[config.mk]
export PLATFORM = asap7
export DESIGN_NAME = alu_muldiv
export DESIGN_NICKNAME = d
export VERILOG_FILES = /design/src/rtl/alu_muldiv.sv
export SDC_FILE = /design/constraint.sdc
export NUM_CORES = 1
export LEC_CHECK = 0
export CORE_MARGIN = 1.5
export CORE_UTILIZATION = 59
export CORNER = WC
export DETAILED_ROUTE_END_ITERATION = 10
export DONT_BUFFER_PORTS = 1
export GPL_TIMING_DRIVEN = 0
export PLACE_DENSITY = 0.91
export SYNTH_ARGS = -nofsm -noshare
export SYNTH_HDL_FRONTEND = slang
export SYNTH_SLANG_ARGS = --single-unit
[constraint.sdc]
# times in ps, capacitances in fF
create_clock -name clk -period 810 [get_ports clk]
set_input_delay 40.5 -clock clk [delete_from_list [all_inputs] [get_ports clk]]
set_output_delay 40.5 -clock clk [all_outputs]
set_load 5 [all_outputs]
[src/rtl/alu_muldiv.sv]
// alu_muldiv: MIPS execute-stage ALU with iterative unsigned multiply/divide.
//   Single-cycle ops write a registered result in the accept cycle. mult and
//   div (nonzero divisor) iterate one bit per clock for WIDTH clocks.
// Ports:
//   clk, rst            clock, synchronous active-high reset
//   in_valid/in_ready   issue handshake; accept = in_valid && in_ready
//   aluop, in1, in2     opcode and operands, captured on accept
//   out, hi             result / LO-quotient, HI-remainder
//   zeroflag            in1 == in2 for the operation producing the result
//   divzero             div issued with in2 == 0
//   out_valid           one-cycle pulse marking a new result
module alu_muldiv #(
    parameter int WIDTH = 32,
    parameter int SHW   = $clog2(WIDTH)
) (
    input  logic             clk,
    input  logic             rst,
    input  logic             in_valid,
    output logic             in_ready,
    input  logic [3:0]       aluop,
    input  logic [WIDTH-1:0] in1,
    input  logic [WIDTH-1:0] in2,
    output logic [WIDTH-1:0] out,
    output logic [WIDTH-1:0] hi,
    output logic             zeroflag,
    output logic             divzero,
    output logic             out_valid
);

    localparam int CW = $clog2(WIDTH) + 1;

    typedef enum logic {S_IDLE, S_RUN} state_t;

    state_t           state_q, state_d;
    logic [CW-1:0]    cnt_q, cnt_d;
    logic [WIDTH-1:0] acc_hi_q, acc_hi_d;   // partial product high / remainder
    logic [WIDTH-1:0] acc_lo_q, acc_lo_d;   // multiplier / dividend->quotient
    logic [WIDTH-1:0] opnd_q, opnd_d;       // multiplicand or divisor
    logic             is_div_q, is_div_d;
    logic             eq_q, eq_d;           // zeroflag held until result write
    logic [WIDTH-1:0] out_q, out_d;
    logic [WIDTH-1:0] hi_q, hi_d;
    logic             zf_q, zf_d;
    logic             dz_q, dz_d;
    logic             ov_q, ov_d;

    logic             accept;
    logic             slow_op;
    logic [SHW-1:0]   shamt;
    logic [WIDTH-1:0] alu_lo, alu_hi;
    logic             alu_dz;
    logic [WIDTH:0]   mul_sum, div_rs, div_diff;
    logic [WIDTH-1:0] step_hi, step_lo;

    assign in_ready  = (state_q == S_IDLE) && !rst;
    assign accept    = in_valid && in_ready;
    assign slow_op   = (aluop == 4'd11) || (aluop == 4'd12 && in2 != '0);
    assign shamt     = in2[SHW-1:0];

    assign out       = out_q;
    assign hi        = hi_q;
    assign zeroflag  = zf_q;
    assign divzero   = dz_q;
    assign out_valid = ov_q;

    // Single-cycle datapath; mult/div entries are unused (handled iteratively)
    // except the divide-by-zero shortcut.
    always_comb begin
        alu_lo = '0;
        alu_hi = '0;
        alu_dz = 1'b0;
        case (aluop)
            4'd0:  alu_lo = in1 + in2;
            4'd1:  alu_lo = in1 - in2;
            4'd2:  alu_lo = in1 & in2;
            4'd3:  alu_lo = in1 | in2;
            4'd4:  alu_lo = in1 ^ in2;
            4'd5:  alu_lo = ~(in1 | in2);
            4'd6:  alu_lo = in1 << shamt;
            4'd7:  alu_lo = in1 >> shamt;
            4'd8:  alu_lo = WIDTH'($signed(in1) >>> shamt);
            4'd9:  alu_lo = WIDTH'($signed(in1) < $signed(in2));
            4'd10: alu_lo = WIDTH'(in1 < in2);
            4'd12: begin
                alu_lo = '1;
                alu_hi = in1;
                alu_dz = 1'b1;
            end
            default: alu_lo = '0;
        endcase
    end

    // One iteration. mult: shift-add on {acc_hi, acc_lo}, product shifts in
    // from the top while the multiplier drains from the bottom. div: restoring,
    // remainder in acc_hi, quotient bits shift into acc_lo as dividend leaves.
    always_comb begin
        mul_sum  = {1'b0, acc_hi_q} + (acc_lo_q[0] ? {1'b0, opnd_q} : '0);
        div_rs   = {acc_hi_q, acc_lo_q[WIDTH-1]};
        div_diff = div_rs - {1'b0, opnd_q};
        if (is_div_q) begin
            // A borrow out of the top bit means the trial subtract failed.
            if (!div_diff[WIDTH]) begin
                step_hi = div_diff[WIDTH-1:0];
                step_lo = {acc_lo_q[WIDTH-2:0], 1'b1};
            end else begin
                step_hi = div_rs[WIDTH-1:0];
                step_lo = {acc_lo_q[WIDTH-2:0], 1'b0};
            end
        end else begin
            step_hi = mul_sum[WIDTH:1];
            step_lo = {mul_sum[0], acc_lo_q[WIDTH-1:1]};
        end
    end

    always_comb begin
        state_d  = state_q;
        cnt_d    = cnt_q;
        acc_hi_d = acc_hi_q;
        acc_lo_d = acc_lo_q;
        opnd_d   = opnd_q;
        is_div_d = is_div_q;
        eq_d     = eq_q;
        out_d    = out_q;
        hi_d     = hi_q;
        zf_d     = zf_q;
        dz_d     = dz_q;
        ov_d     = 1'b0;
        case (state_q)
            S_IDLE: begin
                if (accept) begin
                    if (slow_op) begin
                        state_d  = S_RUN;
                        cnt_d    = CW'(WIDTH);
                        is_div_d = (aluop == 4'd12);
                        eq_d     = (in1 == in2);
                        acc_hi_d = '0;
                        acc_lo_d = (aluop == 4'd12) ? in1 : in2;
                        opnd_d   = (aluop == 4'd12) ? in2 : in1;
                    end else begin
                        out_d = alu_lo;
                        hi_d  = alu_hi;
                        zf_d  = (in1 == in2);
                        dz_d  = alu_dz;
                        ov_d  = 1'b1;
                    end
                end
            end
            S_RUN: begin
                cnt_d    = cnt_q - CW'(1);
                acc_hi_d = step_hi;
                acc_lo_d = step_lo;
                if (cnt_q == CW'(1)) begin
                    state_d = S_IDLE;
                    out_d   = step_lo;
                    hi_d    = step_hi;
                    zf_d    = eq_q;
                    dz_d    = 1'b0;
                    ov_d    = 1'b1;
                end
            end
            default: state_d = S_IDLE;
        endcase
    end

    always_ff @(posedge clk) begin
        if (rst) begin
            state_q  <= S_IDLE;
            cnt_q    <= '0;
            acc_hi_q <= '0;
            acc_lo_q <= '0;
            opnd_q   <= '0;
            is_div_q <= 1'b0;
            eq_q     <= 1'b0;
            out_q    <= '0;
            hi_q     <= '0;
            zf_q     <= 1'b0;
            dz_q     <= 1'b0;
            ov_q     <= 1'b0;
        end else begin
            state_q  <= state_d;
            cnt_q    <= cnt_d;
            acc_hi_q <= acc_hi_d;
            acc_lo_q <= acc_lo_d;
            opnd_q   <= opnd_d;
            is_div_q <= is_div_d;
            eq_q     <= eq_d;
            out_q    <= out_d;
            hi_q     <= hi_d;
            zf_q     <= zf_d;
            dz_q     <= dz_d;
            ov_q     <= ov_d;
        end
    end

endmodule
Word-level counts from Yosys, hierarchy flattened

Index checks and enable logic that the tools add are counted.

Add/sub/neg operators: 5
$mul: 0
Divide/modulo/power cells: 0
Magnitude comparators: 2
Equality and inequality tests: 18
Shifts and indexed selects: 3
Mux-type cells: 43
Bitwise operators: 5
Reduce and logical (&&, ||, !) cells: 10

Operators with widths:

| kind               | count |
|---|---|
| $mux 32            | 17 |
| $pmux 32 s12       | 1 |
| $pmux 32 s2        | 4 |
| $lt 32x32->1       | 2 |
| $add 32x32->33     | 1 |
| $sub 33x32->33     | 1 |
| $add 32x32->32     | 1 |
| $and 32x32->32     | 1 |
| $eq 32x32->1       | 1 |
| $not 32->32        | 1 |
| $or 32x32->32      | 1 |
| $reduce_bool 32->1 | 1 |
| $shl 32x5->32      | 1 |
| $shr 32x5->32      | 1 |
| $sshr 32x5->32     | 1 |
| $sub 32x32->32     | 1 |
| $xor 32x32->32     | 1 |
| $eq 4x4->1 const B | 5 |
| $eq 4x3->1 const B | 4 |
| $mux 1             | 14 |
| $mux 6             | 2 |
| $pmux 6 s2         | 1 |
| $eq 4x2->1 const B | 2 |
| $pmux 1 s2         | 4 |
| 12 further kinds   | 17 |

Register bits: 172
Bits in latches: 0
RAM bits: 0
Memory bits (read-only): 0
Input port bits: 71
Output and inout bits: 68
Word-level logic and storage cells: 98
Memories: 0

Longest topological paths before layout

Gate-level depths: netlist of the first run.

Word-level depth: 6
Depth in mapped cells: 17
Gate-level depth less buffers: 13

Worst setup path before layout of the first run

OpenSTA, ideal clock, no wires.

Kind: flip-flop to flip-flop
From: register acc_lo_q[0]
To: register hi_q[21] (netlist: hi[21])
Setup time: 28.4 ps
Data arrival time: 859.1 ps
Data required time: 781.6 ps
Setup slack: -77.5 ps
Stages on the path, launching flop included: 18
Path buffers: 5
Period minus slack after synthesis: 887.5 ps
Cell sequence: DFFHQNx1 -> BUFx3 -> BUFx4f -> BUFx4f -> BUFx3 -> BUFx3 -> OR2x2 -> FAx1 -> OA211x2 -> AO211x2 -> AND5x1 -> OA211x2 -> AO221x1 -> XNOR2x2 -> AND2x2 -> OR4x1 -> AO221x1 -> INVx1

Longest elaborated chain between the ends: 5

Ends and longest elaborated chain:

| what                   | RTL line | RTL |
|---|---|---|
| start, declared        | 37       | `logic [WIDTH-1:0] acc_lo_q, acc_lo_d;` |
| start signal, assigned | 183      | `acc_lo_q <= acc_lo_d;` |
| $mux 32                | 97       | `mul_sum = {1'b0, acc_hi_q} + (acc_lo_q[0] ? {1'b0, opnd_q} : '0);` |
| $add 32x32->33         | 97       |  |
| $mux 32                | 100      | `if (is_div_q) begin` |
| $mux 32                | 152      | `if (cnt_q == CW'(1)) begin` |
| $pmux 32 s2            | 128      | `case (state_q)` |
| end signal, assigned   | 188      | `hi_q <= hi_d;` |
| end, declared          | 42       | `logic [WIDTH-1:0] hi_q, hi_d;` |

No other way between the ends. The select of a mux whose other input is x is not followed.
A chain may end at the register's enable or synchronous reset.

Worst setup path in the final report of the first run

From: register acc_lo_q[31]
To: register acc_hi_q[14]

Longest elaborated chain between the ends: 4

Ends and longest elaborated chain:

| what                 | RTL line | RTL |
|---|---|---|
| $sub 33x32->33       | 99       | `div_diff = div_rs - {1'b0, opnd_q};` |
| $mux 32              | 102      | `if (!div_diff[WIDTH]) begin` |
| $mux 32              | 100      |  |
| $pmux 32 s2          | 128      |  |
| end signal, assigned | 182      | `acc_hi_q <= acc_hi_d;` |
| end, declared        | 36       | `logic [WIDTH-1:0] acc_hi_q, acc_hi_d;` |

No other way between the ends.

==> results.md, run 1 <==
* First-pass GRT wire length at 19,570 µm
* Commonest non-fill, non-tap cell in the layout: AO21x1
* Clk sinks at 172
* Fmax at 1235 MHz
* Syn Inst Count at 3,457
* Initial Util at 59.94%
* Syn Std Cell Area at 382.0 µm²
* # rows at 93
* Largest net degree at the start of global routing at 20
* HP Class: in2reg
* Nets at 3,576
* Pwr dens at 2069 nW/µm²
* Root buf cell: BUFx8
* Worst slew pin tran at 163.7 ps
* Max Slew Vio Count at 0
* Max VDD drop at 0.001654 V
* CP max FO at 10
* M2 WL at 3479 µm
* Crit path kind: reg2reg
* Reg clk slew, reported paths at 24 ps
* Non-Filler Instances at 3,747
* CP top delay family: compound AO/OA/AOI/OAI gates
* Pleak at 5263 nW
* Initial drt markers at 1,330
* Post-DP HPWL at 11,200 µm
* # diodes at 0
* Synth Register Bits at 172
* All-Layer GR Usage at 20.12%
* Vias in the first global route at 31,693
* Worst path cell trace: AND2x2 -> FAx1 -> MAJx2 -> OA211x2 -> OA21x2 -> OA31x2 -> OA31x2 -> XNOR2x2 -> BUFx6f -> AND2x2 -> OA33x2 -> OA21x2 -> NOR2x2
* Synth cell types at 48
* Final hold violations at 0
* Commonest non-fill, non-tap cells in the layout: 361 x AO21x1, 346 x BUFx2, 298 x AND2x2, 273 x INVx1, 243 x OA211x2
* Clk buf depth at 2
* Status: finished, final reports clean
* Wire length per cell at 3.807 µm
* M4 WL at 2936 µm
* Ys async rst share at 0%
* Slowest stage delay, CP at 108 ps
* I/O Buffers at 0
* CP startpoint kind: flip-flop
* Critical Path Sink Type: flip-flop
* Worst EP required at 904 ps
* Vias per Instance at 10.12
* Placed cells at 3,690
* Crit path buffers/inverters at 1
* Net Count, Synth at 3,532
* Die W at 28.44 µm
* Worst slew margin at 48.83%
* CTS tree: built
* Worst Skew at 11.54 ps
* Routed Antenna Nets at 0
* DRC viols at 0
* Fin area at 400.0 µm²
* Minimum clock period after layout at 809.5 ps
* Syn. warnings at 1
* Register area share after synthesis at 13.13%
* Final core occ at 62.76%
* Placement Setup Slack at -84.76 ps
* Clock buffer count from CTS at 17
* Vias at 37,923
* Max_cap viols at 0
* Dpl cell area at 389.3 µm²
* Core box area at 637.3 µm²
* Die area at 809.1 µm²
* Detailed Routing Iterations Pass 1 at 5
* H-tree Lvls at 4
* Slack of the critical path at 0.4570 ps
* Setup violators final at 0
* Mean Syn Cell Area at 0.1105 µm²
* IO Count at 139
* Routed wl M3 at 6247 µm
* Slowest cell on crit path: DFFHQNx1
* Area delta synth->final at 4.714%
* Period utilization at 99.94%
* Worst EP arrival at 904 ps
* Grt ovf at 0
* Layout cell share with drive strength beyond 1 at 45.42%
* Top Layer Used: M7
* Routability cong. at 0.7876
* Die height at 28.44 µm
* Skew-Pair Late Insertion Delay at 121 ps
* Final WL at 14,260 µm
* Main synth FF type: DFFHQNx1
## path summary, 6_finish.rpt
check             slack, ps                       from                         to  depth (start not counted)
setup reg to reg        0.5  acc_lo_q[31]$_SDFFE_PP0P_  acc_hi_q[14]$_SDFFE_PP0P_                         13
setup / recovery        0.5  acc_lo_q[31]$_SDFFE_PP0P_  acc_hi_q[14]$_SDFFE_PP0P_                         13
hold / removal          0.3                     in1[8]         hi[8]$_SDFFE_PP0P_                          3
hold reg to reg          85       out[10]$_SDFFE_PP0P_       out[10]$_SDFFE_PP0P_                          1
## sequential cells by signal (all words and copies together) (netlist names)
register / cells
divzero: 1
out_valid: 1
opnd_q: 32
acc_lo_q: 32
cnt_q: 6
zeroflag: 1
acc_hi_q: 32
hi: 32
is_div_q: 1
eq_q: 1
state_q: 1
out: 32
## cells in the mapped netlist, drive strengths merged (7+ instances only)
cell | number | area share, %
XNOR2 | 130 | 5.5
OA22 | 16 | 0.61
MAJ | 106 | 3.6
AND5 | 8 | 0.24
BUF | 376 | 7.6
INV | 277 | 3.2
OA31 | 7 | 0.40
AND2 | 303 | 7.0
NOR2 | 144 | 3.3
OAI21 | 58 | 1.8
AND4 | 28 | 0.75
AOI22 | 7 | 0.27
OR4 | 35 | 0.94
AOI221 | 27 | 1.4
AO22 | 21 | 0.72
AO221 | 92 | 3.5
NAND2 | 224 | 5.1
OR3 | 93 | 2.1
NOR3 | 9 | 0.38
OAI22 | 24 | 0.92
AO32 | 66 | 2.0
OA21 | 166 | 4.4
AO21 | 361 | 8.3
AND3 | 100 | 2.3
OA211 | 243 | 7.4
AO31 | 20 | 1.2
XOR2 | 55 | 2.3
AOI211 | 63 | 2.9
AOI21 | 87 | 2.7
DFFHQN | 172 | 13
OR5 | 10 | 0.31
OR2 | 106 | 2.4
## metrics by stage
stage | hold slack [ps] | setup TNS [ps] | power [mW]
2_1_floorplan | 82.34 | -13.90 | 0.5234
3_3_place_gp | 85.72 | -465.7 | 0.5813
3_5_place_dp | 84.63 | -545.3 | 0.5842
4_1_cts | 0.4197 | 0 | 0.8107
5_1_grt | 1.124 | -3.917 | 0.8337
6_report | 0.2651 | 0 | 0.8277
## layer usage
layer	up-vias	track usage [%]
M1	12371	-
M2	18807	38.70
M3	5426	38.79
M4	1235	9.463
M5	78	12.02
M6	6	0.007637
M7	-	0.3194
## timing repair
action | 4_1_cts | 5_1_grt
setup buffers | 12 | 4
pin swaps | 6 | 7
resized for setup | 4 | 2
setup endpoints to repair | 20 | 17
gates cloned | 0 | 0
hold endpoints to repair | 16 | 0
hold buffers | 13 | 0
## cells by family (layout without fill, tap and decap cells)
kind of cell    count (synthesis)  in the layout  synth area share, %
xor+xnor                      185            185                7.813
buf+inv                       653            710                10.80
fa+ha+maj                     110            110                3.855
flops                         172            172                13.13
simple gates                 1062           1062                25.02
compound gates               1275           1275                39.38
## power by group
part	internal, mW	leakage [nW]	switching, mW
registers	0.211	449	0.00566
clock network	0.125	153	0.108
logic	0.161	4660	0.212
## worst min-delay path, stage by stage
cell	delay, ps
BUFx2	45
AOI21x1	27
AOI221x1	24
## final cells by class
class | instances | area (µm²)
fillers | 3094 | 237.3
clock inverters | 14 | 3.528
inverters | 277 | 12.20
well taps | 233 | 6.794
multi-input cells | 2632 | 290.6
repair buffers | 29 | 2.406
plain buffers | 372 | 28.91
flip-flops and latches | 172 | 50.16
clock buffers | 18 | 5.424
(Power assumes the default switching activity.)
==> run 2: changes to the inputs <==
--- a/config.mk
+++ b/config.mk
@@ -6,12 +6,12 @@
 export NUM_CORES = 1
 export LEC_CHECK = 0
 export CORE_MARGIN = 1.5
-export CORE_UTILIZATION = 59
+export CORE_UTILIZATION = 25
 export CORNER = WC
 export DETAILED_ROUTE_END_ITERATION = 10
 export DONT_BUFFER_PORTS = 1
 export GPL_TIMING_DRIVEN = 0
-export PLACE_DENSITY = 0.91
+export PLACE_DENSITY = 0.53
 export SYNTH_ARGS = -nofsm -noshare
 export SYNTH_HDL_FRONTEND = slang
 export SYNTH_SLANG_ARGS = --single-unit
==> constraint.sdc (replaced) <==
# times in ps, capacitances in fF
create_clock -name clk -period 720 [get_ports clk]
set_input_delay 36 -clock clk [delete_from_list [all_inputs] [get_ports clk]]
set_output_delay 36 -clock clk [all_outputs]
set_load 5 [all_outputs]
==> run 2 against run 1 <==
Effect of this change:
- the flow now finishes with violations (setup timing)
- fmax is 5.7% higher
- final cell count is 4.4% higher
- clock skew is 3.3 ps higher
- critical path type unchanged
- largest power group unchanged
- highest routed layer unchanged
==> results.md, run 2 (synthesis gave the netlist of run 1 again) <==
* I/O Buffers at 0
* Grt ovf at 0
* Nets at 3,614
* Crit. path cell count at 15
* Clock buffer count from CTS at 17
* TNS Setup at -1046 ps
* Crit path kind: reg2reg
* Pleak at 5428 nW
* Pwr dens at 2440 nW/µm²
* M4 WL at 2490 µm
* Worst Skew at 14.81 ps
* Sequential power share at 24.3%
* Sw frac at 38.92%
* Commonest non-fill, non-tap cells in the layout: 356 x AO21x1, 355 x BUFx2, 294 x AND2x2, 269 x INVx1, 243 x OA211x2
* Hold WS at 6.174 ps
* Initial Util at 25.16%
* H-tree Lvls at 4
* First-pass GRT wire length at 22,910 µm
* Max_cap viols at 0
* Detailed Routing Iterations Pass 1 at 6
* Slowest cell on crit path: DFFHQNx1
* Post-DP HPWL at 14,010 µm
* CP startpoint kind: flip-flop
* HP Class: in2reg
* Reg clk slew, reported paths at 24 ps
* IO Count at 139
* Routed Antenna Nets at 0
* Area of the multi-input gates at 292.1 µm²
* CTS tree: built
* # rows at 144
* Setup violators final at 56
* Dpl cell area at 393.1 µm²
* Die height at 42.09 µm
* Root buf cell: BUFx8
* All-Layer GR Usage at 11.22%
* R2r worst-path depth at 15
* Cell mode on critical path: AO221x1
* Core box area at 1518 µm²
* Worst slew margin at 41.14%
* Slack of the critical path at -45.91 ps
* DRC viols at 0
* Reg2reg start: acc_lo_q[0]$_SDFFE_PP0P_
* Fin area at 411.5 µm²
* Worst slew pin tran at 188.4 ps
* Wire length per cell at 4.439 µm
* Vias per Instance at 9.559
* CP top delay family: compound AO/OA/AOI/OAI gates
* Clk buf depth at 2
* Critical Path Source: acc_lo_q[0]$_SDFFE_PP0P_
* Worst path cell trace: BUFx6f -> BUFx12f -> OR3x1 -> FAx1 -> BUFx3 -> AO32x1 -> AO211x2 -> AND5x2 -> OA211x2 -> AO221x1 -> XNOR2x2 -> AND2x2 -> OR4x1 -> AO221x1 -> INVx1
* Worst setup path end: hi[21]$_SDFFE_PP0P_
* Worst reg-to-reg setup slack at -46 ps
* Worst EP required at 821 ps
* NetSw at 0.3909 mW
* Routability cong. at 0.6969
* RSZ-0062 raised after global routing: yes
* Critical Path Sink Type: flip-flop
* Final core occ at 27.11%
* Skew-Pair Late Insertion Delay at 125 ps
* Layout cell share with drive strength beyond 1 at 46.68%
* Crit path buffers/inverters at 4
* Status: finished, violations left
* Slowest stage delay, CP at 80 ps
* Crit Reg-Reg Endpoint: hi[21]$_SDFFE_PP0P_
* Commonest non-fill, non-tap cell in the layout: AO21x1
* Die W at 42.09 µm
* Fmax at 1306 MHz
* Die area at 1771 µm²
* P_int at 0.6079 mW
* Placement Setup Slack at -190.4 ps
* Hold wc startpoint: rst
* Area delta synth->final at 7.729%
* Register area at 50.16 µm²
* # diodes at 0
* Final WL at 17,370 µm
* Minimum clock period after layout at 765.9 ps
* Initial drt markers at 962
* Failing checks: setup timing
* Vias in the first global route at 30,348
* Max VDD drop at 0.002028 V
* Routed wl M3 at 8160 µm
* Clk sinks at 172
* M2 WL at 5877 µm
* Vias at 37,406
* Fillers at 7,059
* Max Slew Vio Count at 0
* CP max FO at 5
* Final hold violations at 0
* Power share of the clock group at 29.6%
* Combinational fraction of design power at 46.1%
* Worst EP arrival at 867 ps
* Period utilization at 106.4%
* Largest net degree at the start of global routing at 21
[run 2: repair_timing]
| action | 4_1_cts | 5_1_grt |
|---|---|---|
| setup endpoints to repair | 66 | 64 |
| resized for setup | 63 | 19 |
| pin swaps | 54 | 49 |
| setup buffers | 35 | 18 |
| gates cloned | 6 | 0 |
| hold endpoints to repair | 17 | 0 |
| hold buffers | 15 | 0 |
[run 2: per-stage QoR]
| step | instances | power (mW) |
|---|---|---|
| floorplan | 3457 | 0.5883 |
| global placement | 3818 | 0.6741 |
| detailed placement | 3818 | 0.6738 |
| CTS | 3900 | 0.9978 |
| global route | 3913 | 1.022 |
| finish | 3913 | 1.004 |
[run 2: worst min-delay path by stage]
| stage | slack (ps) | cells past startpoint | endpoint |
|---|---|---|---|
| after CTS | 0.02 | 4 | out[26]$_SDFFE_PP0P_ |
| after global placement | 86 | 1 | out[8]$_SDFFE_PP0P_ |
| after global routing | 1 | 4 | out[26]$_SDFFE_PP0P_ |
| after floorplan | 82 | 1 | out[10]$_SDFFE_PP0P_ |
| after detailed placement | 85 | 1 | out[20]$_SDFFE_PP0P_ |
| final | 6 | 4 | out[26]$_SDFFE_PP0P_ |
[run 2: layout make-up]
| type | instances | share of cell area [%] |
|---|---|---|
| Inverter | 277 | 2.980 |
| Clock buffer | 20 | 1.609 |
| Buffer | 369 | 7.157 |
| Tap cell | 361 | 2.558 |
| Sequential cell | 172 | 12.19 |
| Clock inverter | 12 | 0.9743 |
| Timing Repair Buffer | 69 | 1.562 |
| Multi-Input combinational cell | 2633 | 70.97 |
[run 2: layer usage]
layer / up-vias / global-route usage (%) / part of all wire (%)
M6: 2 / 0 / 0.046
M2: 20857 / 24.14 / 34
M7: - / 0 / 0.017
M5: 17 / 3.378 / 4.8
M4: 471 / 4.638 / 14
M3: 3613 / 22.51 / 47
M1: 12446 / - / -
[run 2: power groups by stage]
stage          clock network, mW  registers (mW)  logic, mW
2_1_floorplan                  0           0.250      0.338
3_3_place_gp                   0           0.252      0.422
3_5_place_dp                   0           0.252      0.422
4_1_cts                    0.299           0.244      0.454
5_1_grt                    0.307           0.245      0.470
6_report                   0.297           0.244      0.463
[run 2: worst register-to-register path, stage delays in order, from the launching register on]
cell,delay [ps]
DFFHQNx1,80
BUFx6f,37
BUFx12f,27
OR3x1,58
FAx1,41
BUFx3,43
AO32x1,45
AO211x2,42
AND5x2,52
OA211x2,46
AO221x1,55
XNOR2x2,61
AND2x2,30
OR4x1,69
AO221x1,50
INVx1,15
==> run 3: changes to the inputs <==
--- a/config.mk
+++ b/config.mk
@@ -5,13 +5,16 @@
 export SDC_FILE = /design/constraint.sdc
 export NUM_CORES = 1
 export LEC_CHECK = 0
+export CAP_MARGIN = 10
 export CORE_MARGIN = 1.5
 export CORE_UTILIZATION = 25
 export CORNER = WC
+export CTS_CLUSTER_DIAMETER = 10
 export DETAILED_ROUTE_END_ITERATION = 10
 export DONT_BUFFER_PORTS = 1
 export GPL_TIMING_DRIVEN = 0
 export PLACE_DENSITY = 0.53
+export REMOVE_ABC_BUFFERS = 1
 export SYNTH_ARGS = -nofsm -noshare
 export SYNTH_HDL_FRONTEND = slang
 export SYNTH_SLANG_ARGS = --single-unit
==> run 3 against run 2 <==
Effect of this change:
- total power decreased by 5.9%
- global-route usage decreased by 1.8 points
- highest routed layer is now M6
- critical path type unchanged
- sequential cell count unchanged
- critical path depth decreased by 1
- routed wire length decreased by 16%
- fmax increased by 0.64%
- utilization increased by 0.12 points
- the flow still finishes with violations (setup timing)
==> results.md, run 3 (synthesis gave the netlist of run 1 again) <==
* Status: finished, violations left
* Failing checks: setup timing
* Routed Antenna Nets at 0
* Crit path kind: reg2reg
* Slowest cell on crit path: DFFHQNx3
* Routability cong. at 0.6661
* HP Class: in2reg
* Vias per Instance at 9.092
* R2r worst-path depth at 14
* Detailed Routing Iterations Pass 1 at 5
* Initial drt markers at 1,026
* DRC viols at 0
* Clk sinks at 172
* Reg clk slew, reported paths at 23 ps
* Slack of the critical path at -41.01 ps
* CTS tree: built
* Critical Path Source: acc_lo_q[0]$_SDFFE_PP0P_
* Worst EP required at 819 ps
* Post-DP HPWL at 10,890 µm
* Slowest stage delay, CP at 118 ps
* Critical Path Sink Type: flip-flop
* First-pass GRT wire length at 19,880 µm
* Period utilization at 105.7%
* Worst Skew at 13.33 ps
* Root buf cell: BUFx8
* Minimum clock period after layout at 761.0 ps
* I/O Buffers at 0
* RSZ-0062 raised after global routing: yes
* Reg2reg start: acc_lo_q[0]$_SDFFE_PP0P_
* Worst reg-to-reg setup slack at -41 ps
* All-Layer GR Usage at 9.442%
* Worst path cell trace: BUFx6f -> BUFx16f -> BUFx12f -> NOR2x1 -> XNOR2x2 -> AND2x2 -> AND3x1 -> AND2x2 -> AO221x1 -> OA21x2 -> OA21x2 -> OA33x2 -> AO221x1 -> INVx1
* Commonest non-fill, non-tap cell in the layout: AO21x1
* Grt ovf at 0
* Core box area at 1518 µm²
* Skew-Pair Late Insertion Delay at 125 ps
* # rows at 144
* CP max FO at 24
* Final hold violations at 0
* Worst slew margin at 12.28%
* Die height at 42.09 µm
* Clk buf depth at 2
* Wire length per cell at 3.784 µm
* Commonest non-fill, non-tap cells in the layout: 357 x AO21x1, 289 x AND2x2, 269 x BUFx2, 253 x INVx1, 243 x OA211x2
* Vias in the first global route at 28,670
* Max Slew Vio Count at 0
* Placement Setup Slack at -161.8 ps
* Setup violators final at 53
* Pwr dens at 2286 nW/µm²
* Worst EP arrival at 860 ps
* H-tree Lvls at 4
* Crit Reg-Reg Endpoint: hi[28]$_SDFFE_PP0P_
* Layout cell share with drive strength beyond 1 at 47.02%
* Die area at 1771 µm²
* Max_cap viols at 0
* Fillers at 6,918
* Initial Util at 25.16%
* Final WL at 14,590 µm
* Nets at 3,556
* Die W at 42.09 µm
* Area delta synth->final at 8.218%
* Worst slew pin tran at 280.7 ps
* Pleak at 5691 nW
* Largest net degree at the start of global routing at 120
* Fmax at 1314 MHz
* IO Count at 139
* # diodes at 0
* Max VDD drop at 0.001328 V
* Clock buffer count from CTS at 17
* Worst setup path end: hi[28]$_SDFFE_PP0P_
* CP startpoint kind: flip-flop
* TNS Setup at -871.9 ps
* Vias at 35,049
run 3: how the worst min path moves through the flow:
stage | startpoint | end | slack, ps | depth (start not counted)
after floorplan | rst | acc_hi_q[10]$_SDFFE_PP0P_ | 27 | 1
after detailed placement | rst | out[11]$_SDFFE_PP0P_ | 53 | 1
after global routing | in2[24] | opnd_q[24]$_SDFFE_PP0P_ | 0.1 | 4
after CTS | in2[23] | acc_lo_q[23]$_SDFFE_PP0P_ | 0.03 | 3
after global placement | rst | out[10]$_SDFFE_PP0P_ | 54 | 1
final | in1[15] | hi[15]$_SDFFE_PP0P_ | 3 | 4
run 3: critical path: cells and delay by family (launching register included):
kind,cells,cell delay [ps]
flip-flops,1,118
XOR/XNOR,1,63
buffers and inverters,4,148
AO/OA/AOI/OAI,5,263
AND/OR/NAND/NOR,4,126
run 3: layout make-up:
| class | instances | area, µm² | area share [%] |
|---|---|---|---|
| Clock buffer | 20 | 6.386 | 1.545 |
| Clock inverter | 12 | 2.537 | 0.6137 |
| Inverter | 277 | 12.52 | 3.030 |
| Multi-Input combinational cell | 2633 | 291.8 | 70.59 |
| Sequential cell | 172 | 50.74 | 12.27 |
| Tap cell | 361 | 10.53 | 2.547 |
| Timing Repair Buffer | 380 | 38.86 | 9.400 |
run 3: routing by layer:
| layer | global-route usage [%] | vias up | routed length, µm |
|---|---|---|---|
| M7 | 0 | - | 0 |
| M6 | 0 | 0 | 3 |
| M5 | 1.596 | 8 | 373 |
| M4 | 4.207 | 290 | 2093 |
| M3 | 18.97 | 2910 | 6961 |
| M2 | 21.09 | 19512 | 5154 |
| M1 | - | 12329 | - |
run 3: metrics by stage:
step	hold WS (ps)	utilization (%)	total power, mW	cells	instance area [µm²]
3_3_place_gp	53.54	23.94	0.6167	3442	363.4
5_1_grt	0.1251	27.23	0.9685	3855	413.4
3_5_place_dp	52.90	24.85	0.6148	3515	377.2
4_1_cts	0.02670	26.88	0.9385	3793	408.0
6_report	2.956	27.23	0.9451	3855	413.4
2_1_floorplan	27.32	-	0.5523	3081	352.9
run 3: power breakdown:
group	switching, mW	internal (mW)	total, mW
Sequential	0.00781	0.238	0.246
Clock	0.114	0.161	0.275
Combinational	0.210	0.208	0.423
Total	0.332	0.607	0.945
run 3: timing repair:
item,4_1_cts,5_1_grt
pin swaps,50,27
gates cloned,4,0
endpoints found under the hold margin,124,1
setup buffers,57,61
endpoints found under the setup margin,108,69
hold buffers,186,1
